===== config.mk =====
export PLATFORM = ihp-sg13g2
export DESIGN_NAME = collision_scanner
export DESIGN_NICKNAME = d
export VERILOG_FILES = /design/src/rtl/collision_scanner.sv
export SDC_FILE = /design/constraint.sdc
export NUM_CORES = 1
export LEC_CHECK = 0
export ABC_AREA = 1
export BUFFER_PORTS_ARGS = -buffer_cell sg13g2_buf_1
export CORE_UTILIZATION = 30
export DETAILED_ROUTE_END_ITERATION = 16
export GPL_ROUTABILITY_DRIVEN = 0
export GPL_TIMING_DRIVEN = 0
export HOLD_SLACK_MARGIN = 0.08
export PLACE_DENSITY_LB_ADDON = 0.05
export SYNTH_ARGS = -nofsm -noshare
export SYNTH_HDL_FRONTEND = slang
export SYNTH_SLANG_ARGS = --single-unit

===== constraint.sdc =====
create_clock -name clk -period 2.05 [get_ports clk]
set_input_delay 0.3075 -clock clk [delete_from_list [all_inputs] [get_ports clk]]
set_output_delay 0.3075 -clock clk [all_outputs]
set_load 0.05 [all_outputs]

===== src/rtl/collision_scanner.sv =====
// collision_scanner: scans the object table once per frame and reports Mario's edge contacts and the first coin eaten.
module collision_scanner #(
    parameter int          OBJ_COUNT  = 16,
    parameter logic [9:0]  MONEY_TYPE = 10'd2,
    localparam int         IW         = $clog2(OBJ_COUNT)
) (
    input  logic          clk,
    input  logic          rst,
    input  logic          Frame_Start,
    input  logic [31:0]   Mario_Coordinate,
    input  logic [31:0]   Mario_Size,
    output logic [IW-1:0] Obj_Index,
    input  logic [31:0]   Obj_Coordinate,
    input  logic [31:0]   Obj_Size,
    input  logic [9:0]    Obj_Type,
    input  logic          Obj_Collision_Enable,
    output logic [3:0]    Collision,
    output logic [10:0]   Collision_Type,
    output logic [9:0]    Mario_Signal,
    output logic          Consume_Valid,
    output logic [IW-1:0] Consume_Index,
    output logic          Busy,
    output logic          Done
);
    typedef enum logic [1:0] {IDLE, SCAN, DRAIN} state_t;
    state_t        state_q, state_d;
    logic [IW-1:0] idx_q, idx_d, cmp_idx_q, cmp_idx_d, coin_idx_q, coin_idx_d, ci_q, ci_d;
    logic          cmp_valid_q, cmp_valid_d, hit_q, hit_d, coin_hit_q, coin_hit_d;
    logic          coin_pulse_q, coin_pulse_d, done_q, done_d;
    logic [9:0]    mx_q, mx_d, my_q, my_d, mw_q, mw_d, ml_q, ml_d, type_acc_q, type_acc_d;
    logic [3:0]    coll_acc_q, coll_acc_d, coll_q, coll_d, dir;
    logic [10:0]   ctype_q, ctype_d, m_r, m_b, o_r, o_b;
    logic [9:0]    ox, oy, ow, ol;
    logic          start, last, pub, valid_obj, h, v, ovl, contact, coin;
    logic          unused;
    assign unused = ^{Mario_Coordinate[31:26], Mario_Coordinate[15:10], Mario_Size[31:26], Mario_Size[15:10],
                      Obj_Coordinate[31:26], Obj_Coordinate[15:10], Obj_Size[31:26], Obj_Size[15:10]};
    always_comb begin
        ox = Obj_Coordinate[25:16];
        oy = Obj_Coordinate[9:0];
        ow = Obj_Size[25:16];
        ol = Obj_Size[9:0];
        m_r = {1'b0, mx_q} + {1'b0, mw_q};
        m_b = {1'b0, my_q} + {1'b0, ml_q};
        o_r = {1'b0, ox} + {1'b0, ow};
        o_b = {1'b0, oy} + {1'b0, ol};
        h = ({1'b0, mx_q} < o_r) && ({1'b0, ox} < m_r);
        v = ({1'b0, my_q} < o_b) && ({1'b0, oy} < m_b);
        valid_obj = cmp_valid_q && Obj_Collision_Enable && ow != '0 && ol != '0;
        // Edge equality excludes overlap on that axis, so a corner touch yields no direction bit
        dir = {h && o_b == {1'b0, my_q}, h && {1'b0, oy} == m_b,
               v && o_r == {1'b0, mx_q}, v && {1'b0, ox} == m_r} & {4{valid_obj}};
        ovl = valid_obj && h && v;
        contact = (|dir) || ovl;
        coin = ovl && Obj_Type == MONEY_TYPE;
        start = state_q == IDLE && Frame_Start;
        last = idx_q == IW'(OBJ_COUNT - 1);
        pub = state_q == DRAIN;
        state_d = start ? SCAN : (state_q == SCAN && last) ? DRAIN : pub ? IDLE : state_q;
        idx_d = (state_q == SCAN && !last) ? idx_q + 1'b1 : '0;
        cmp_valid_d = state_q == SCAN;
        cmp_idx_d = idx_q;
        mx_d = start ? Mario_Coordinate[25:16] : mx_q;
        my_d = start ? Mario_Coordinate[9:0] : my_q;
        mw_d = start ? Mario_Size[25:16] : mw_q;
        ml_d = start ? Mario_Size[9:0] : ml_q;
        coll_acc_d = start ? '0 : coll_acc_q | dir;
        hit_d = !start && (hit_q || contact);
        type_acc_d = start ? '0 : (!hit_q && contact) ? Obj_Type : type_acc_q;
        coin_hit_d = !start && (coin_hit_q || coin);
        coin_idx_d = start ? '0 : (!coin_hit_q && coin) ? cmp_idx_q : coin_idx_q;
        // The last object's compare merges straight into the published result
        coll_d = pub ? coll_acc_d : coll_q;
        ctype_d = pub ? {1'b0, type_acc_d} : ctype_q;
        coin_pulse_d = pub && coin_hit_d;
        ci_d = pub ? coin_idx_d : '0;
        done_d = pub;
    end
    always_ff @(posedge clk) begin
        if (!rst) begin
            state_q <= IDLE;
            idx_q <= '0;
            cmp_idx_q <= '0;
            cmp_valid_q <= 1'b0;
            mx_q <= '0;
            my_q <= '0;
            mw_q <= '0;
            ml_q <= '0;
            coll_acc_q <= '0;
            hit_q <= 1'b0;
            type_acc_q <= '0;
            coin_hit_q <= 1'b0;
            coin_idx_q <= '0;
            coll_q <= '0;
            ctype_q <= '0;
            coin_pulse_q <= 1'b0;
            ci_q <= '0;
            done_q <= 1'b0;
        end else begin
            state_q <= state_d;
            idx_q <= idx_d;
            cmp_idx_q <= cmp_idx_d;
            cmp_valid_q <= cmp_valid_d;
            mx_q <= mx_d;
            my_q <= my_d;
            mw_q <= mw_d;
            ml_q <= ml_d;
            coll_acc_q <= coll_acc_d;
            hit_q <= hit_d;
            type_acc_q <= type_acc_d;
            coin_hit_q <= coin_hit_d;
            coin_idx_q <= coin_idx_d;
            coll_q <= coll_d;
            ctype_q <= ctype_d;
            coin_pulse_q <= coin_pulse_d;
            ci_q <= ci_d;
            done_q <= done_d;
        end
    end
    assign Obj_Index = idx_q;
    assign Collision = coll_q;
    assign Collision_Type = ctype_q;
    assign Mario_Signal = {9'b0, coin_pulse_q};
    assign Consume_Valid = coin_pulse_q;
    assign Consume_Index = ci_q;
    assign Busy = state_q != IDLE;
    assign Done = done_q;
endmodule


## Word level (Yosys, flattened, before mapping)

Index checks and enable logic that the tools add are counted.

| storage, ports and cells | value |
|---|---|
| register bits after elaboration | 91 |
| input port bits | 142 |
| output and inout bits | 36 |

| operators by class | value |
|---|---|
| add/subtract/negate cells | 5 |
| $lt $le $gt $ge | 4 |
| equal/unequal tests | 8 |
| mux-type cells | 8 |
| bitwise operators | 3 |
| reductions and logical operators | 37 |

Operators with widths:

| kind | count |
|---|---|
| 10-bit by 10-bit adder with 11-bit output | 4 |
| 10-bit by 11-bit less-than comparator with 1-bit output | 4 |
| 10-bit by 11-bit equality test with 1-bit output | 2 |
| 11-bit by 10-bit equality test with 1-bit output | 2 |
| 1-bit logical AND | 20 |
| 10-bit two-way mux | 2 |
| 10-bit nonzero test | 2 |
| 4-bit two-way mux | 3 |
| 10-bit by 2-bit equality test with 1-bit output, second input constant | 1 |
| 4-bit by 1-bit adder with 4-bit output, second input constant | 1 |
| 4-bit AND | 1 |
| 4-bit equality test, second input constant | 1 |
| 1-bit logical NOT | 4 |
| 2-bit two-way mux | 2 |
| 4-bit bitwise OR | 1 |
| 2-bit AND reduction | 2 |
| 2-bit nonzero test | 2 |
| 4-bit OR reduction | 1 |
| 1-bit logical OR | 3 |
| 3-bit nonzero test | 1 |
| 2-bit by 1-bit equality test with 1-bit output, second input constant | 1 |
| 2-bit equality test, second input constant | 1 |
| 2-bit logical NOT | 1 |
| 2-bit OR reduction | 1 |
| 2 further kinds | 2 |

## Depth between registers and ports, before layout

Gate-level depths: netlist of the first run.

| depth | value |
|---|---|
| depth after elaboration | 10 |
| gate-level depth with buffers | 27 |
| mapped depth without buffers | 26 |

## Worst setup path before layout of the first run

No wires, ideal clock.

| timing path | value |
|---|---|
| kind | in2reg |
| from | input Obj_Size[16] |
| to | register ctype_q[0], in the netlist Collision_Type[0] |
| library setup time | 0.124 ns |
| arrival | 1.951 ns |
| data required time | 1.926 ns |
| slack | -0.025 ns |
| stages on the path | 27 |
| path buffers | 1 |
| cell sequence | nand2_2 -> o21ai_1 -> nand2_1 -> nand2_2 -> nand2_2 -> nand3_1 -> nand3_1 -> nand2_2 -> nand3_1 -> nand2b_2 -> nand2_2 -> nand2_1 -> nand2_2 -> inv_2 -> nand2_2 -> nand2b_2 -> inv_1 -> nand2_1 -> nand2_2 -> nor3_1 -> nor2_2 -> nand2_2 -> nand2_2 -> buf_8 -> nand2_2 -> nand3_1 -> a21oi_1 |

| on the way | value |
|---|---|
| word-level cells in the longest chain between the ends | 10 |
| elaborated cells on any way between the ends | 18 |
| classes of those cells | 1 x add/sub; 1 x order compare; 1 x eq/ne; 2 x mux; 1 x bitwise; 12 x reduce/logical |

RTL lines:

| element | line | text |
|---|---|---|
| start, declared | 14 | `input logic [31:0] Obj_Size,` |
| 10-bit by 10-bit adder with 11-bit output | 45 | `o_r = {1'b0, ox} + {1'b0, ow};` |
| 10-bit by 11-bit less-than comparator with 1-bit output | 47 | `h = ({1'b0, mx_q} < o_r) && ({1'b0, ox} < m_r);` |
| 1-bit logical AND | 47 |  |
| 1-bit logical AND | 51 | `dir = {h && o_b == {1'b0, my_q}, h && {1'b0, oy} == m_b,` |
| 4-bit AND | 52 | `v && o_r == {1'b0, mx_q}, v && {1'b0, ox} == m_r} & {4{valid_obj}};` |
| 4-bit OR reduction | 54 | `contact = (\|dir) \|\| ovl;` |
| 1-bit logical OR (*) | 54 |  |
| 1-bit logical AND (*) | 69 | `type_acc_d = start ? '0 : (!hit_q && contact) ? Obj_Type : type_acc_q;` |
| 10-bit two-way mux (*) (2 in series) | 69 |  |
| end signal, assigned | 114 | `ctype_q <= ctype_d;` |
| end, declared | 32 | `logic [10:0] ctype_q, ctype_d, m_r, m_b, o_r, o_b;` |

Mark *: on every way between the ends. The rest lies on a longest branch, timed or not.
A chain may end at the register's enable or synchronous reset.

## Worst setup path after layout of the first run

| timing path | value |
|---|---|
| from | register mx_q[0] |
| to | register ci_q[3], in the netlist Consume_Index[3] |

| on the way | value |
|---|---|
| word-level cells in the longest chain between the ends | 9 |
| elaborated cells on any way between the ends | 10 |
| classes of those cells | 1 x add/sub; 2 x order compare; 2 x mux; 5 x reduce/logical |

RTL lines:

| element | line | text |
|---|---|---|
| start, declared | 30 | `logic [9:0] mx_q, mx_d, my_q, my_d, mw_q, mw_d, ml_q, ml_d, type_acc_q, type_acc_d;` |
| start signal, assigned | 104 | `mx_q <= mx_d;` |
| 10-bit by 10-bit adder with 11-bit output | 43 | `m_r = {1'b0, mx_q} + {1'b0, mw_q};` |
| 10-bit by 11-bit less-than comparator with 1-bit output | 47 |  |
| 1-bit logical AND (*) | 47 |  |
| 1-bit logical AND (*) (2 in series) | 53 | `ovl = valid_obj && h && v;` |
| 1-bit logical AND (*) | 55 | `coin = ovl && Obj_Type == MONEY_TYPE;` |
| 1-bit logical AND (*) | 71 | `coin_idx_d = start ? '0 : (!coin_hit_q && coin) ? cmp_idx_q : coin_idx_q;` |
| 4-bit two-way mux (*) (2 in series) | 71 |  |
| end signal, assigned | 116 | `ci_q <= ci_d;` |
| end, declared | 27 | `logic [IW-1:0] idx_q, idx_d, cmp_idx_q, cmp_idx_d, coin_idx_q, coin_idx_d, ci_q, ci_d;` |

Marked as above.

==> impl_results.html, run 1 <==
<table>
<tr><th>Metric</th><th>Value</th></tr>
<tr><th colspan="2">Timing</th></tr>
<tr><td>Final Cycle Share</td><td>113%</td></tr>
<tr><td>Hold Fails Final Rpt</td><td>0</td></tr>
<tr><td>Final worst slack</td><td>-264 ps</td></tr>
<tr><td>Number of max-slew violations in the final report</td><td>0</td></tr>
<tr><td>Number of endpoints failing setup at the final stage</td><td>31</td></tr>
<tr><td>Final critical path time including I/O delays and setup</td><td>2310 ps</td></tr>
<tr><td>Final-layout setup total negative slack</td><td>-6790 ps</td></tr>
<tr><td>Max frequency</td><td>432 MHz</td></tr>
<tr><td>Actual transition at the worst max-transition pin</td><td>272 ps</td></tr>
<tr><td>Slew HR</td><td>89.2%</td></tr>
<tr><td>Pins over their fanout limit</td><td>1</td></tr>
<tr><td>Setup repair after global routing missed its margin</td><td>yes</td></tr>
<tr><td>Clock skew after layout</td><td>10.1 ps</td></tr>
<tr><th colspan="2">Global routing</th></tr>
<tr><td>Number of global-route vias before repair</td><td>6378</td></tr>
<tr><td>Total GRT Usage</td><td>6.90%</td></tr>
<tr><td>Number of antenna violations at the first check in global routing</td><td>0</td></tr>
<tr><td>Pin count of the biggest net entering global routing</td><td>17</td></tr>
<tr><td>Overflow after GRT</td><td>0</td></tr>
<tr><td>Global-route wire length before repair</td><td>42000 µm</td></tr>
<tr><th colspan="2">Yosys</th></tr>
<tr><td>Area of the mapped netlist</td><td>11500 µm²</td></tr>
<tr><td>Cell type with the largest total area after synthesis</td><td>dfrbpq_1</td></tr>
<tr><td>Flop and latch count out of synthesis</td><td>91</td></tr>
<tr><td>Mean area per synthesized cell</td><td>12.5 µm²</td></tr>
<tr><td>Area share of the largest cell type after synthesis</td><td>38.7%</td></tr>
<tr><td>Ys flop type</td><td>dfrbpq_1</td></tr>
<tr><td>Cells taking the most area after synthesis</td><td>dfrbpq_1 (39%), nand2_1 (12%), nand3_1 (6.2%)</td></tr>
<tr><td>Count of unique library cells instantiated by Yosys</td><td>30</td></tr>
<tr><td>Count of warnings emitted by yosys</td><td>1</td></tr>
<tr><td>Number of cells produced by synthesis</td><td>922</td></tr>
<tr><td>Proportion of synthesized chip area in sequential cells</td><td>38.7%</td></tr>
<tr><th colspan="2">Run status</th></tr>
<tr><td>Failing checks</td><td>max-fanout violations, negative setup slack</td></tr>
<tr><td>Result of the run</td><td>finished with violations</td></tr>
<tr><th colspan="2">Power and ir drop</th></tr>
<tr><td>Max VDD drop</td><td>11.7 mV</td></tr>
<tr><td>Leakage power figure</td><td>1480 nW</td></tr>
<tr><td>Cell area power density</td><td>345 nW/µm²</td></tr>
<tr><th colspan="2">CTS</th></tr>
<tr><td>Clock network latency to the later pin of the worst-skew pair</td><td>300 ps</td></tr>
<tr><td>Max H-tree Level</td><td>4</td></tr>
<tr><td>Post-CTS Hold Fix Bufs</td><td>0</td></tr>
<tr><td>Clock buffer depth</td><td>2</td></tr>
<tr><td>CTS tree</td><td>done</td></tr>
<tr><td>Number of buffers created by CTS</td><td>17</td></tr>
<tr><td>Number of clock sinks seen by CTS</td><td>91</td></tr>
<tr><td>Post-CTS clock slew at the launch and capture registers of the worst setup and hold paths</td><td>30 ps</td></tr>
<tr><td>Clock tree root driver cell</td><td>buf_8</td></tr>
<tr><th colspan="2">Placement</th></tr>
<tr><td>Post-DP HPWL</td><td>22700 µm</td></tr>
<tr><td>Placed insts</td><td>1161</td></tr>
<tr><td>Input/output buffers</td><td>118</td></tr>
<tr><th colspan="2">Cells and area</th></tr>
<tr><td>Layout overhead on the synthesized area</td><td>27.5%</td></tr>
<tr><td>Fraction of final layout cells sized beyond drive strength 1</td><td>11.6%</td></tr>
<tr><td>Footprint of the multi-input gates</td><td>6060 µm²</td></tr>
<tr><td>Final non-filler cell total</td><td>1237</td></tr>
<tr><td>Filler cell count in the final layout</td><td>2565</td></tr>
<tr><td>Commonest cells after routing, fill and taps aside</td><td>buf_1 (217), nand2_1 (183), inv_1 (133)</td></tr>
<tr><td>Most common library cell in the layout ignoring fill and taps</td><td>buf_1</td></tr>
<tr><td>Sequential Area</td><td>4470 µm²</td></tr>
<tr><td>Diode count</td><td>0</td></tr>
<tr><td>Final net count</td><td>1376</td></tr>
<tr><th colspan="2">Floorplan</th></tr>
<tr><td>Die Height</td><td>231 µm</td></tr>
<tr><td>Die Footprint</td><td>53300 µm²</td></tr>
<tr><td>TAP cells</td><td>0</td></tr>
<tr><td>Number of I/O pins</td><td>178</td></tr>
<tr><td>Overall die width</td><td>231 µm</td></tr>
<tr><td>Starting density of the core</td><td>30.6%</td></tr>
<tr><td>Placement row count</td><td>51</td></tr>
<tr><td>Core region area</td><td>37700 µm²</td></tr>
<tr><th colspan="2">Worst setup path</th></tr>
<tr><td>Worst Setup Start Kind</td><td>flop</td></tr>
<tr><td>Endpoint required time on the critical path</td><td>2220 ps</td></tr>
<tr><td>Setup crit start</td><td>mx_q[0]</td></tr>
<tr><td>Critical-path maximum fanout</td><td>4</td></tr>
<tr><td>Minimum setup slack among reg-to-reg paths</td><td>-260 ps</td></tr>
<tr><td>Worst Setup End Kind</td><td>flop</td></tr>
<tr><td>Worst Reg-to-Reg Cells</td><td>23</td></tr>
<tr><td>Critical Path End</td><td>Consume_Index[3]</td></tr>
<tr><td>Worst R2R Start</td><td>mx_q[0]</td></tr>
<tr><td>Worst path arrival time</td><td>2480 ps</td></tr>
<tr><td>Type of the worst setup path</td><td>reg2reg</td></tr>
<tr><td>Worst R2R End</td><td>Consume_Index[3]</td></tr>
<tr><th colspan="2">Routing</th></tr>
<tr><td>DRC errors left</td><td>0</td></tr>
<tr><td>DR WL/cell</td><td>21.9 µm</td></tr>
<tr><td>Total vias in the final route</td><td>6012</td></tr>
<tr><td>Number of violations reported at the end of detailed-routing iteration 0</td><td>183</td></tr>
<tr><td>Count of TritonRoute iterations in the first routing pass</td><td>4</td></tr>
<tr><td>Vias per std cell</td><td>4.86</td></tr>
<tr><td>Total detailed-routing wirelength</td><td>27200 µm</td></tr>
<tr><td>Post-route antenna net violation count</td><td>0</td></tr>
<tr><th colspan="2">Hold path</th></tr>
<tr><td>Hold Path Class</td><td>in2reg</td></tr>
<tr><th colspan="2">Run</th></tr>
<tr><td>Max-cap violation count</td><td>0</td></tr>
</table>
## per-stage QoR
stage          util [%]  area [µm²]  power, mW  hold slack, ps  setup WS, ps
6_report           39.0       14700       5.06             168          -264
5_1_grt            39.0       14700       5.31             137          -523
4_1_cts            38.1       14300       5.08             147          -289
3_5_place_dp       35.2       13300       3.29             288          -717
3_3_place_gp       34.8       13100       3.27             289          -557
2_1_floorplan         -       12200       3.08             271         -1.25
## final cells by class
cell class | count | area share (%)
clock buffer | 17 | 5.11
clock inverter | 5 | 0.186
multi-input combinational | 658 | 41.3
buffer | 34 | 2.40
inverter | 136 | 5.19
tie | 101 | 5.00
timing repair buffer | 195 | 10.3
sequential | 91 | 30.5
## worst min path at each step
stage	startpoint	endpoint	slack, ps	depth (start not counted)
detailed placement	Obj_Index[2]	cmp_idx_q[2]	290	2
CTS	rst	Collision_Type[9]	150	3
finish	rst	Collision_Type[9]	170	3
floorplan	coll_acc_q[0]	coll_acc_q[0]	270	2
global placement	Obj_Index[1]	cmp_idx_q[1]	290	2
global route	rst	Collision_Type[9]	140	3
## what timing repair did
item	CTS	global route
setup buffers	29	29
setup endpoints to repair	36	39
resized for setup	23	31
pin swaps	23	37
## worst max-delay path, stage by stage (launching register included)
cell      delay [ps]
dfrbpq_2         190
nand2_2           60
o21ai_1          170
nand2_1          100
nand2_2           60
nand2_2           50
nand3_1           70
nand3_1          120
nand2_1           60
nand2b_1         100
nand2b_1          70
nand3_1          120
buf_1            100
a22oi_1          100
a21oi_2           60
inv_2             40
a21oi_2           40
nor2_2           100
nand3_1          150
nor2_2           150
inv_4             60
nand2b_2          30
nand3_1          120
nor2_1            90
## power by group
| group | total (mW) | internal [mW] | switching, mW |
|---|---|---|---|
| clock network | 1.75 | 1.17 | 0.578 |
| registers | 2.53 | 2.49 | 0.0325 |
| logic | 0.784 | 0.301 | 0.482 |
## kinds of logic after synthesis
kind of cell / synth area share (%)
and+or+nand+nor: 35.7
buffers and inverters: 9.78
AOI/OAI and AO/OA: 11.2
DFF: 38.7
xor gates and xnor gates: 4.42
other: 0.126
## Yosys cell counts, types with 12 or more instances
master and count:
xnor2_1 16, nand3_1 79, dfrbpq_1 91, nand2_1 193, nand2b_2 12, buf_1 27
inv_1 130, xor2_1 19, nor2_1 79, o21ai_1 70, nand2_2 42, nand2b_1 29
nor2b_1 15, a21oi_1 51
## per-layer routing
layer / GRT usage, % / vias up / share of wire [%] / wire (µm)
Metal5: 0 / - / 0.022 / 6
Metal4: 0 / 2 / 1.3 / 358
Metal3: 12.2 / 47 / 48 / 13100
Metal2: 15.8 / 2464 / 50 / 13700
Metal1: - / 3499 / - / -
## sequential cells by signal, indices dropped and copies added (netlist names)
register        count
Collision           4
Consume_Valid       1
cmp_idx_q           4
state_q             2
hit_q               1
type_acc_q         10
coin_idx_q          4
Done                1
coin_hit_q          1
Obj_Index           4
Consume_Index       4
cmp_valid_q         1
Collision_Type     10
coll_acc_q          4
mw_q               10
ml_q               10
my_q               10
mx_q               10
(Power assumes the default switching activity.)
==> run 2: changes to the inputs <==
--- a/config.mk
+++ b/config.mk
@@ -11,8 +11,9 @@
 export DETAILED_ROUTE_END_ITERATION = 16
 export GPL_ROUTABILITY_DRIVEN = 0
 export GPL_TIMING_DRIVEN = 0
-export HOLD_SLACK_MARGIN = 0.08
+export HOLD_SLACK_MARGIN = 0.15
 export PLACE_DENSITY_LB_ADDON = 0.05
+export REMOVE_ABC_BUFFERS = 1
 export SYNTH_ARGS = -nofsm -noshare
 export SYNTH_HDL_FRONTEND = slang
 export SYNTH_SLANG_ARGS = --single-unit
==> run 2 against run 1 <==
Effect of this change:
- the run still ends with max-fanout violations, negative setup slack unresolved
- count of clock-buffer cells in the layout unchanged
- die area unchanged
- clock power about the same
- hold slack improved by 11 ps
- critical path depth increased by 1
- routed wire length decreased by 1.2%
- clock skew decreased by 2.9 ps
- critical path type unchanged
==> impl_results.html, run 2 (synthesized netlist as in run 1, its figures left out) <==
<table>
<tr><th>Metric</th><th>Value</th></tr>
<tr><th colspan="2">Power and ir drop</th></tr>
<tr><td>P_int</td><td>3.96 mW (-0.33%)</td></tr>
<tr><td>Net switching fraction of the power</td><td>21.9% (+0.29 points)</td></tr>
<tr><td>Cell area power density</td><td>352 nW/µm² (+2.1%)</td></tr>
<tr><td>Logic pwr share</td><td>15.1% (-0.4 points)</td></tr>
<tr><td>Sw Pwr</td><td>1.11 mW (+1.4%)</td></tr>
<tr><td>Max VDD drop</td><td>6.19 mV (-47%)</td></tr>
<tr><td>Leakage power figure</td><td>1490 nW (+0.57%)</td></tr>
<tr><td>Relative contribution of sequential cells to total power</td><td>49.9% (about the same)</td></tr>
<tr><td>Clock share of power</td><td>35.0% (+0.4 points)</td></tr>
<tr><th colspan="2">CTS</th></tr>
<tr><td>Clock tree root driver cell</td><td>buf_8</td></tr>
<tr><td>Max H-tree Level</td><td>4 (unchanged)</td></tr>
<tr><td>Clock buffer depth</td><td>2 (unchanged)</td></tr>
<tr><td>Post-CTS clock slew at the launch and capture registers of the worst setup and hold paths</td><td>30 ps (about the same)</td></tr>
<tr><td>Post-CTS Hold Fix Bufs</td><td>0 (unchanged)</td></tr>
<tr><td>Clock network latency to the later pin of the worst-skew pair</td><td>300 ps (about the same)</td></tr>
<tr><td>CTS tree</td><td>done</td></tr>
<tr><td>Number of buffers created by CTS</td><td>17 (unchanged)</td></tr>
<tr><td>Number of clock sinks seen by CTS</td><td>91 (unchanged)</td></tr>
<tr><th colspan="2">Routing</th></tr>
<tr><td>Total detailed-routing wirelength</td><td>26800 µm (-1.2%)</td></tr>
<tr><td>Total Metal4 wirelength after detailed routing</td><td>258 µm (-28%)</td></tr>
<tr><td>Total vias in the final route</td><td>6027 (+0.25%)</td></tr>
<tr><td>DRC errors left</td><td>0 (unchanged)</td></tr>
<tr><td>DR WL/cell</td><td>22.1 µm (+0.65%)</td></tr>
<tr><td>Vias per std cell</td><td>4.96 (+2.1%)</td></tr>
<tr><td>Number of violations reported at the end of detailed-routing iteration 0</td><td>162 (-11%)</td></tr>
<tr><td>Post-route antenna net violation count</td><td>0 (unchanged)</td></tr>
<tr><td>Routed length on Metal2</td><td>14400 µm (+5.3%)</td></tr>
<tr><td>Metal3 wire length</td><td>12200 µm (-7.2%)</td></tr>
<tr><td>Count of TritonRoute iterations in the first routing pass</td><td>4 (unchanged)</td></tr>
<tr><th colspan="2">Global routing</th></tr>
<tr><td>Global routing Metal2 resource utilization</td><td>16.4% (+0.63 points)</td></tr>
<tr><td>Metal3 Resource Use GR</td><td>11.3% (-0.90 points)</td></tr>
<tr><td>Pin count of the biggest net entering global routing</td><td>17 (unchanged)</td></tr>
<tr><td>Total GRT Usage</td><td>6.78% (-0.12 points)</td></tr>
<tr><td>Global-route wire length before repair</td><td>41400 µm (-1.4%)</td></tr>
<tr><td>Number of global-route vias before repair</td><td>6333 (-0.71%)</td></tr>
<tr><td>Number of antenna violations at the first check in global routing</td><td>0 (unchanged)</td></tr>
<tr><td>Overflow after GRT</td><td>0 (unchanged)</td></tr>
<tr><td>Busiest metal layer after global routing</td><td>Metal2</td></tr>
<tr><td>Global-route track usage on Metal4</td><td>0% (unchanged)</td></tr>
<tr><th colspan="2">Worst setup path</th></tr>
<tr><td>Critical-path maximum fanout</td><td>8 (+4)</td></tr>
<tr><td>Worst Setup Start Kind</td><td>flop</td></tr>
<tr><td>Type of the worst setup path</td><td>reg2reg</td></tr>
<tr><td>Cell repeated most along the worst path</td><td>nand2_2</td></tr>
<tr><td>Endpoint required time on the critical path</td><td>2220 ps (about the same)</td></tr>
<tr><td>Worst Setup End Kind</td><td>flop</td></tr>
<tr><td>Slowest-stage cell, CP</td><td>dfrbpq_2</td></tr>
<tr><td>Ordered list of cells on the worst path</td><td>nand2_2, o21ai_1, nand2_1, nand2_2, nand2_2, nand3_1, nand3b_1, nand2b_2, nand3_1, nand2b_1, nand2_2, xnor2_1, nor2_2, nor2b_1, a21oi_2, nor2_2, o21ai_1, nand2_2, buf_8, nand2_2, buf_8, nand2_2, nand3_1, a21oi_2</td></tr>
<tr><td>Biggest cell delay along the critical path</td><td>190 ps (about the same)</td></tr>
<tr><td>Worst path arrival time</td><td>2480 ps (about the same)</td></tr>
<tr><td>Worst Reg-to-Reg Cells</td><td>24 (+4.3%)</td></tr>
<tr><th colspan="2">Floorplan</th></tr>
<tr><td>Die Footprint</td><td>53300 µm² (unchanged)</td></tr>
<tr><td>Core region area</td><td>37700 µm² (unchanged)</td></tr>
<tr><td>Die Height</td><td>231 µm (unchanged)</td></tr>
<tr><td>Starting density of the core</td><td>30.6% (unchanged)</td></tr>
<tr><td>Placement row count</td><td>51 (unchanged)</td></tr>
<tr><td>Number of I/O pins</td><td>178 (unchanged)</td></tr>
<tr><td>TAP cells</td><td>0 (unchanged)</td></tr>
<tr><td>Overall die width</td><td>231 µm (unchanged)</td></tr>
<tr><th colspan="2">Timing</th></tr>
<tr><td>Final worst slack</td><td>-254 ps (+9.67 ps)</td></tr>
<tr><td>Pins over their fanout limit</td><td>1 (unchanged)</td></tr>
<tr><td>Actual transition at the worst max-transition pin</td><td>304 ps (+32.0 ps)</td></tr>
<tr><td>Clock skew after layout</td><td>7.19 ps (-2.90 ps)</td></tr>
<tr><td>Final Cycle Share</td><td>112% (-0.47 points)</td></tr>
<tr><td>Number of endpoints failing setup at the final stage</td><td>29 (-6.5%)</td></tr>
<tr><td>Final hold slack</td><td>178 ps (+10.9 ps)</td></tr>
<tr><td>Setup repair after global routing missed its margin</td><td>yes</td></tr>
<tr><td>Final critical path time including I/O delays and setup</td><td>2300 ps (-9.67 ps)</td></tr>
<tr><td>Max frequency</td><td>434 MHz (+0.42%)</td></tr>
<tr><td>Number of max-slew violations in the final report</td><td>0 (unchanged)</td></tr>
<tr><td>Hold Fails Final Rpt</td><td>0 (unchanged)</td></tr>
<tr><td>Slew HR</td><td>87.9% (-1.3 points)</td></tr>
<tr><th colspan="2">Run status</th></tr>
<tr><td>Failing checks</td><td>max-fanout violations, negative setup slack</td></tr>
<tr><td>Result of the run</td><td>finished with violations</td></tr>
<tr><th colspan="2">Cells and area</th></tr>
<tr><td>Final net count</td><td>1353 (-1.7%)</td></tr>
<tr><td>Commonest cells after routing, fill and taps aside</td><td>buf_1 (190), nand2_1 (187), inv_1 (133)</td></tr>
<tr><td>Filler cell count in the final layout</td><td>2598 (+1.3%)</td></tr>
<tr><td>Most common library cell in the layout ignoring fill and taps</td><td>buf_1</td></tr>
<tr><td>Layout overhead on the synthesized area</td><td>24.9%</td></tr>
<tr><td>Diode count</td><td>0 (unchanged)</td></tr>
<tr><td>Fraction of final layout cells sized beyond drive strength 1</td><td>11.6% (-0.027 points)</td></tr>
<tr><th colspan="2">Hold path</th></tr>
<tr><td>Hold Path Class</td><td>in2reg</td></tr>
<tr><td>Hold Path Cell Cnt</td><td>3 (unchanged)</td></tr>
<tr><th colspan="2">Placement</th></tr>
<tr><td>Post-DP HPWL</td><td>22000 µm (-3.0%)</td></tr>
<tr><td>Pre-CTS setup slack</td><td>-1100 ps (-386 ps)</td></tr>
<tr><td>Input/output buffers</td><td>119 (+0.85%)</td></tr>
<tr><th colspan="2">Run</th></tr>
<tr><td>Max-cap violation count</td><td>0 (unchanged)</td></tr>
</table>
==> run 2: cell types whose count changed in the layout (fill, tap and decap cells not counted), moves of 2 or more <==
| cell | change |
|---|---|
| buf_8 | -2 |
| nand2_2 | -4 |
| nand2_1 | +4 |
| buf_2 | +8 |
| buf_16 | -2 |
| buf_1 | -27 |
==> run 2: critical path, delay by kind of cell, from the launching register on <==
| family | cells | cell delay [ps] |
|---|---|---|
| compound gates | 4 | 380 |
| buf+inv | 2 | 190 |
| simple gates | 17 | 1280 |
| xor+xnor | 1 | 120 |
| flops | 1 | 190 |
==> run 2: cell type report <==
cell class	count	area [µm²]	share of cell area, %
clock buffer	17	749	5.21
timing repair buffer	206	1600	11.1
clock inverter	5	27.2	0.189
tie	101	733	5.10
multi-input combinational	658	6030	41.9
inverter	136	762	5.30
sequential	91	4470	31.1
==> run 2: final timing paths <==
path	slack, ps	from	endpoint
hold / removal	180	Mario_Coordinate[17]	mx_q[1]
hold reg to reg	280	coll_acc_q[0]	coll_acc_q[0]
setup reg to reg	-250	mx_q[0]	Collision_Type[5]
setup / recovery	-250	mx_q[0]	Collision_Type[5]
==> run 2: per-stage QoR <==
| step | std cells | util, % | power [mW] | TNS [ps] | area [µm²] |
|---|---|---|---|---|---|
| global placement | 1105 | 33.8 | 3.25 | -59630 | 12700 |
| global route | 1214 | 38.2 | 5.31 | -14200 | 14400 |
| floorplan | 986 | - | 3.05 | -3160 | 11900 |
| finish | 1214 | 38.2 | 5.07 | -6070 | 14400 |
| CTS | 1201 | 37.7 | 5.11 | -6360 | 14200 |
| detailed placement | 1142 | 34.5 | 3.27 | -29510 | 13000 |
==> run 2: what timing repair did <==
action,CTS,global route
setup endpoints to repair,34,47
setup buffers,39,14
resized for setup,35,20
pin swaps,26,24
==> run 2: power by group through the flow <==
stage                     sequential, mW  combinational [mW]  clock, mW
after CTS                           2.53               0.757       1.82
final                               2.53               0.763       1.77
after global placement              2.55               0.700          0
after detailed placement            2.55               0.717          0
after global routing                2.53               0.877       1.89
after floorplan                     2.54               0.504          0
==> run 2: routing by layer <==
metal / share of wire (%) / up-vias
Metal1: - / 3455
Metal3: 45 / 43
Metal5: 0 / -
Metal2: 54 / 2529
Metal4: 0.96 / 0
==> run 3: changes to the inputs <==
--- a/config.mk
+++ b/config.mk
@@ -5,10 +5,9 @@
 export SDC_FILE = /design/constraint.sdc
 export NUM_CORES = 1
 export LEC_CHECK = 0
-export ABC_AREA = 1
-export BUFFER_PORTS_ARGS = -buffer_cell sg13g2_buf_1
 export CORE_UTILIZATION = 30
 export DETAILED_ROUTE_END_ITERATION = 16
+export DONT_BUFFER_PORTS = 1
 export GPL_ROUTABILITY_DRIVEN = 0
 export GPL_TIMING_DRIVEN = 0
 export HOLD_SLACK_MARGIN = 0.15
==> constraint.sdc (replaced) <==
create_clock -name clk -period 2.05 [get_ports clk]
set_input_delay 0.615 -clock clk [delete_from_list [all_inputs] [get_ports clk]]
set_output_delay 0.615 -clock clk [all_outputs]
set_load 0.05 [all_outputs]
==> run 3 against run 2 <==
Effect of this change:
- register-to-register slack lost 300 ps
- first-iteration DRC count grew 140%
- non-clock buffer count shrank 84
- the flow still finishes with violations (max-fanout violations, negative setup slack)
- via count grew 15%
- die area grew 19%
- power grew 1.3%
- sequential share of layout area shrank 2.9 points
- flip-flop and latch count is the same
==> impl_results.html, run 3 <==
<table>
<tr><th>Metric</th><th>Value</th></tr>
<tr><th colspan="2">Placement</th></tr>
<tr><td>DP Area</td><td>13900 µm² (+7.2%)</td></tr>
<tr><td>Pre-CTS setup slack</td><td>-1330 ps (-227 ps)</td></tr>
<tr><td>Post-DP HPWL</td><td>25300 µm (+15%)</td></tr>
<tr><td>Placed insts</td><td>1073 (-6.0%)</td></tr>
<tr><td>Input/output buffers</td><td>0 (-100%)</td></tr>
<tr><th colspan="2">Hold path</th></tr>
<tr><td>Hold Path Class</td><td>reg2reg</td></tr>
<tr><td>Worst min-delay path startpoint</td><td>coll_acc_q[1]</td></tr>
<tr><td>Hold Path Cell Cnt</td><td>2 (-1)</td></tr>
<tr><th colspan="2">Worst setup path</th></tr>
<tr><td>Type of the worst setup path</td><td>reg2reg</td></tr>
<tr><td>Worst Setup Start Kind</td><td>flop</td></tr>
<tr><td>Critical-path maximum fanout</td><td>3 (-5)</td></tr>
<tr><td>Worst Setup End Kind</td><td>flop</td></tr>
<tr><td>Worst R2R Start</td><td>my_q[0]</td></tr>
<tr><td>Setup crit start</td><td>my_q[0]</td></tr>
<tr><td>Worst Reg-to-Reg Cells</td><td>19 (-21%)</td></tr>
<tr><td>Worst path arrival time</td><td>2790 ps (+310 ps)</td></tr>
<tr><td>Endpoint required time on the critical path</td><td>2240 ps (+20 ps)</td></tr>
<tr><th colspan="2">Yosys</th></tr>
<tr><td>Count of warnings emitted by yosys</td><td>1 (unchanged)</td></tr>
<tr><td>Number of cells produced by synthesis</td><td>1044 (+13%)</td></tr>
<tr><td>Flop and latch count out of synthesis</td><td>91 (unchanged)</td></tr>
<tr><td>Area share of and/or/nand/nor cells after synthesis</td><td>27.5% (-8.3 points)</td></tr>
<tr><td>Cells taking the most area after synthesis</td><td>dfrbpq_1 (32%), a21oi_1 (6.2%), xnor2_1 (5.9%)</td></tr>
<tr><td>Cell type with the largest total area after synthesis</td><td>dfrbpq_1</td></tr>
<tr><td>Mean area per synthesized cell</td><td>13.4 µm² (+7.7%)</td></tr>
<tr><td>Fraction of the mapped netlist area in compound gates</td><td>17.3% (+6.1 points)</td></tr>
<tr><td>Proportion of synthesized chip area in sequential cells</td><td>31.8% (-7.0 points)</td></tr>
<tr><td>Share of the synthesized netlist area taken by xor and xnor gates</td><td>7.96% (+3.5 points)</td></tr>
<tr><td>Leading cell type by number of instances after synthesis</td><td>a21oi_1</td></tr>
<tr><td>Count of unique library cells instantiated by Yosys</td><td>40 (+33%)</td></tr>
<tr><td>Combinational family with the most area after synthesis</td><td>simple AND/OR/NAND/NOR gates</td></tr>
<tr><td>Area share of the largest cell type after synthesis</td><td>31.8% (-7.0 points)</td></tr>
<tr><td>Ys flop type</td><td>dfrbpq_1</td></tr>
<tr><td>Top cell types by occurrence after synthesis</td><td>a21oi_1 (96), dfrbpq_1 (91), o21ai_1 (90)</td></tr>
<tr><td>Portion of netlist area occupied by mux cells</td><td>5.97% (+6.0 points)</td></tr>
<tr><td>Area of the mapped netlist</td><td>14000 µm² (+22%)</td></tr>
<tr><th colspan="2">Timing</th></tr>
<tr><td>Final critical path time including I/O delays and setup</td><td>2600 ps (+299 ps)</td></tr>
<tr><td>Pins over their fanout limit</td><td>1 (unchanged)</td></tr>
<tr><td>Final hold slack</td><td>282 ps (+103 ps)</td></tr>
<tr><td>Actual transition at the worst max-transition pin</td><td>427 ps (+123 ps)</td></tr>
<tr><td>Number of max-slew violations in the final report</td><td>0 (unchanged)</td></tr>
<tr><td>Setup repair after global routing missed its margin</td><td>yes</td></tr>
<tr><td>Final worst slack</td><td>-553 ps (-299 ps)</td></tr>
<tr><td>Final-layout setup total negative slack</td><td>-17380 ps (-11320 ps)</td></tr>
<tr><td>Slew HR</td><td>83.0% (-4.9 points)</td></tr>
<tr><td>Hold Fails Final Rpt</td><td>0 (unchanged)</td></tr>
<tr><td>Final Cycle Share</td><td>127% (+15 points)</td></tr>
<tr><td>Clock skew after layout</td><td>16.2 ps (+8.98 ps)</td></tr>
<tr><td>Number of endpoints failing setup at the final stage</td><td>39 (+34%)</td></tr>
<tr><td>Max frequency</td><td>384 MHz (-11%)</td></tr>
<tr><th colspan="2">CTS</th></tr>
<tr><td>Clock tree root driver cell</td><td>buf_8</td></tr>
<tr><td>Post-CTS clock slew at the launch and capture registers of the worst setup and hold paths</td><td>30 ps (about the same)</td></tr>
<tr><td>Clock network latency to the later pin of the worst-skew pair</td><td>300 ps (about the same)</td></tr>
<tr><td>Max H-tree Level</td><td>4 (unchanged)</td></tr>
<tr><td>Number of buffers created by CTS</td><td>17 (unchanged)</td></tr>
<tr><td>Number of clock sinks seen by CTS</td><td>91 (unchanged)</td></tr>
<tr><td>Clock buffer depth</td><td>2 (unchanged)</td></tr>
<tr><td>Post-CTS Hold Fix Bufs</td><td>0 (unchanged)</td></tr>
<tr><td>CTS tree</td><td>done</td></tr>
<tr><th colspan="2">Routing</th></tr>
<tr><td>Total Metal4 wirelength after detailed routing</td><td>907 µm (+250%)</td></tr>
<tr><td>Vias per std cell</td><td>5.87 (+18%)</td></tr>
<tr><td>Routed length on Metal2</td><td>17900 µm (+24%)</td></tr>
<tr><td>Count of TritonRoute iterations in the first routing pass</td><td>4 (unchanged)</td></tr>
<tr><td>Number of violations reported at the end of detailed-routing iteration 0</td><td>382 (+140%)</td></tr>
<tr><td>Total detailed-routing wirelength</td><td>32800 µm (+22%)</td></tr>
<tr><td>DRC errors left</td><td>0 (unchanged)</td></tr>
<tr><td>Metal3 wire length</td><td>14000 µm (+15%)</td></tr>
<tr><td>Post-route antenna net violation count</td><td>0 (unchanged)</td></tr>
<tr><td>Total vias in the final route</td><td>6925 (+15%)</td></tr>
<tr><td>DR WL/cell</td><td>27.8 µm (+26%)</td></tr>
<tr><th colspan="2">Cells and area</th></tr>
<tr><td>Util after Layout</td><td>34.7% (-3.5 points)</td></tr>
<tr><td>Final net count</td><td>1319 (-2.5%)</td></tr>
<tr><td>Final non-filler cell total</td><td>1180 (-2.8%)</td></tr>
<tr><td>Post-route cell area</td><td>15900 µm² (+10%)</td></tr>
<tr><td>Diode count</td><td>0 (unchanged)</td></tr>
<tr><td>Layout overhead on the synthesized area</td><td>13.0%</td></tr>
<tr><td>Commonest cells after routing, fill and taps aside</td><td>tiehi (91), o21ai_1 (90), dfrbpq_1 (85), buf_1 (85)</td></tr>
<tr><td>Footprint of the multi-input gates</td><td>8450 µm² (+40%)</td></tr>
<tr><td>Sequential Area</td><td>4470 µm² (-0.12%)</td></tr>
<tr><td>Most common library cell in the layout ignoring fill and taps</td><td>tiehi</td></tr>
<tr><td>Fraction of final layout cells sized beyond drive strength 1</td><td>9.32% (-2.3 points)</td></tr>
<tr><td>Filler cell count in the final layout</td><td>3118 (+20%)</td></tr>
<tr><th colspan="2">Floorplan</th></tr>
<tr><td>Placement row count</td><td>56 (+9.8%)</td></tr>
<tr><td>Number of I/O pins</td><td>178 (unchanged)</td></tr>
<tr><td>Die Height</td><td>251 µm (+8.9%)</td></tr>
<tr><td>TAP cells</td><td>0 (unchanged)</td></tr>
<tr><td>Die Footprint</td><td>63200 µm² (+19%)</td></tr>
<tr><td>Core region area</td><td>45700 µm² (+21%)</td></tr>
<tr><td>Starting density of the core</td><td>30.7% (+0.14 points)</td></tr>
<tr><td>Overall die width</td><td>251 µm (+8.9%)</td></tr>
<tr><th colspan="2">Global routing</th></tr>
<tr><td>Number of antenna violations at the first check in global routing</td><td>0 (unchanged)</td></tr>
<tr><td>Global-route wire length before repair</td><td>49300 µm (+19%)</td></tr>
<tr><td>Overflow after GRT</td><td>0 (unchanged)</td></tr>
<tr><td>Pin count of the biggest net entering global routing</td><td>62 (+45)</td></tr>
<tr><td>Total GRT Usage</td><td>6.90% (+0.12 points)</td></tr>
<tr><td>Number of global-route vias before repair</td><td>6993 (+10%)</td></tr>
<tr><th colspan="2">Power and ir drop</th></tr>
<tr><td>Leakage power figure</td><td>1920 nW (+29%)</td></tr>
<tr><td>Max VDD drop</td><td>2.65 mV (-57%)</td></tr>
<tr><td>Power, Total</td><td>5.13 mW (+1.3%)</td></tr>
<tr><td>Cell area power density</td><td>324 nW/µm² (-8.2%)</td></tr>
<tr><th colspan="2">Run status</th></tr>
<tr><td>Failing checks</td><td>max-fanout violations, negative setup slack</td></tr>
<tr><td>Result of the run</td><td>finished with violations</td></tr>
<tr><th colspan="2">Run</th></tr>
<tr><td>Max-cap violation count</td><td>0 (unchanged)</td></tr>
</table>
[run 3: logic make-up after synthesis]
kind of cell / after synthesis
and+or+nand+nor: 435
AOI/OAI and AO/OA: 244
buffers and inverters: 149
DFF: 91
xor gates and xnor gates: 77
muxes: 46
other: 2
[run 3: path summary, 6_finish.rpt]
path / endpoint / slack [ps]
worst max register to register: Collision[0] / -550
worst min-delay path: coll_acc_q[1] / 280
worst min register to register: coll_acc_q[1] / 280
worst max-delay path: Collision[0] / -550
[run 3: timing repair]
action,4_1_cts,5_1_grt
setup buffers,77,20
gates resized for setup,68,25
setup endpoints to repair,39,39
pin swaps,52,52
[run 3: metal layers]
metal	share of wire [%]	GRT usage (%)	up-vias
Metal1	-	-	3786
Metal4	2.8	0.220	0
Metal2	55	17.5	3049
Metal3	43	10.6	90
Metal5	0	0	-
[run 3: worst max-delay path, cell delays in order (launching register included)]
cell and delay, ps:
dfrbpq_2 190, buf_8 70, a22oi_1 90, o21ai_1 110
buf_2 120, buf_8 80, a221oi_1 80, nor3_2 170
a22oi_1 130, xnor2_1 140, a221oi_1 200, a221oi_1 170
buf_2 130, nor4_2 190, buf_2 140, buf_1 90
buf_8 80, a21o_1 110, mux2_1 100, and2_1 80
[run 3: area by class of cell]
class / count / share of cell area [%]
clock inverter: 5 / 0.172
sequential: 91 / 28.2
inverter: 42 / 1.46
tie: 101 / 4.62
clock buffer: 17 / 4.72
timing repair buffer: 122 / 7.55
multi-input combinational: 802 / 53.3
[run 3: power breakdown]
group	switching [mW]	total, mW	internal, mW
Clock	0.620	1.80	1.18
Combinational	0.438	0.818	0.380
Sequential	0.0487	2.52	2.47
Total	1.11	5.13	4.03
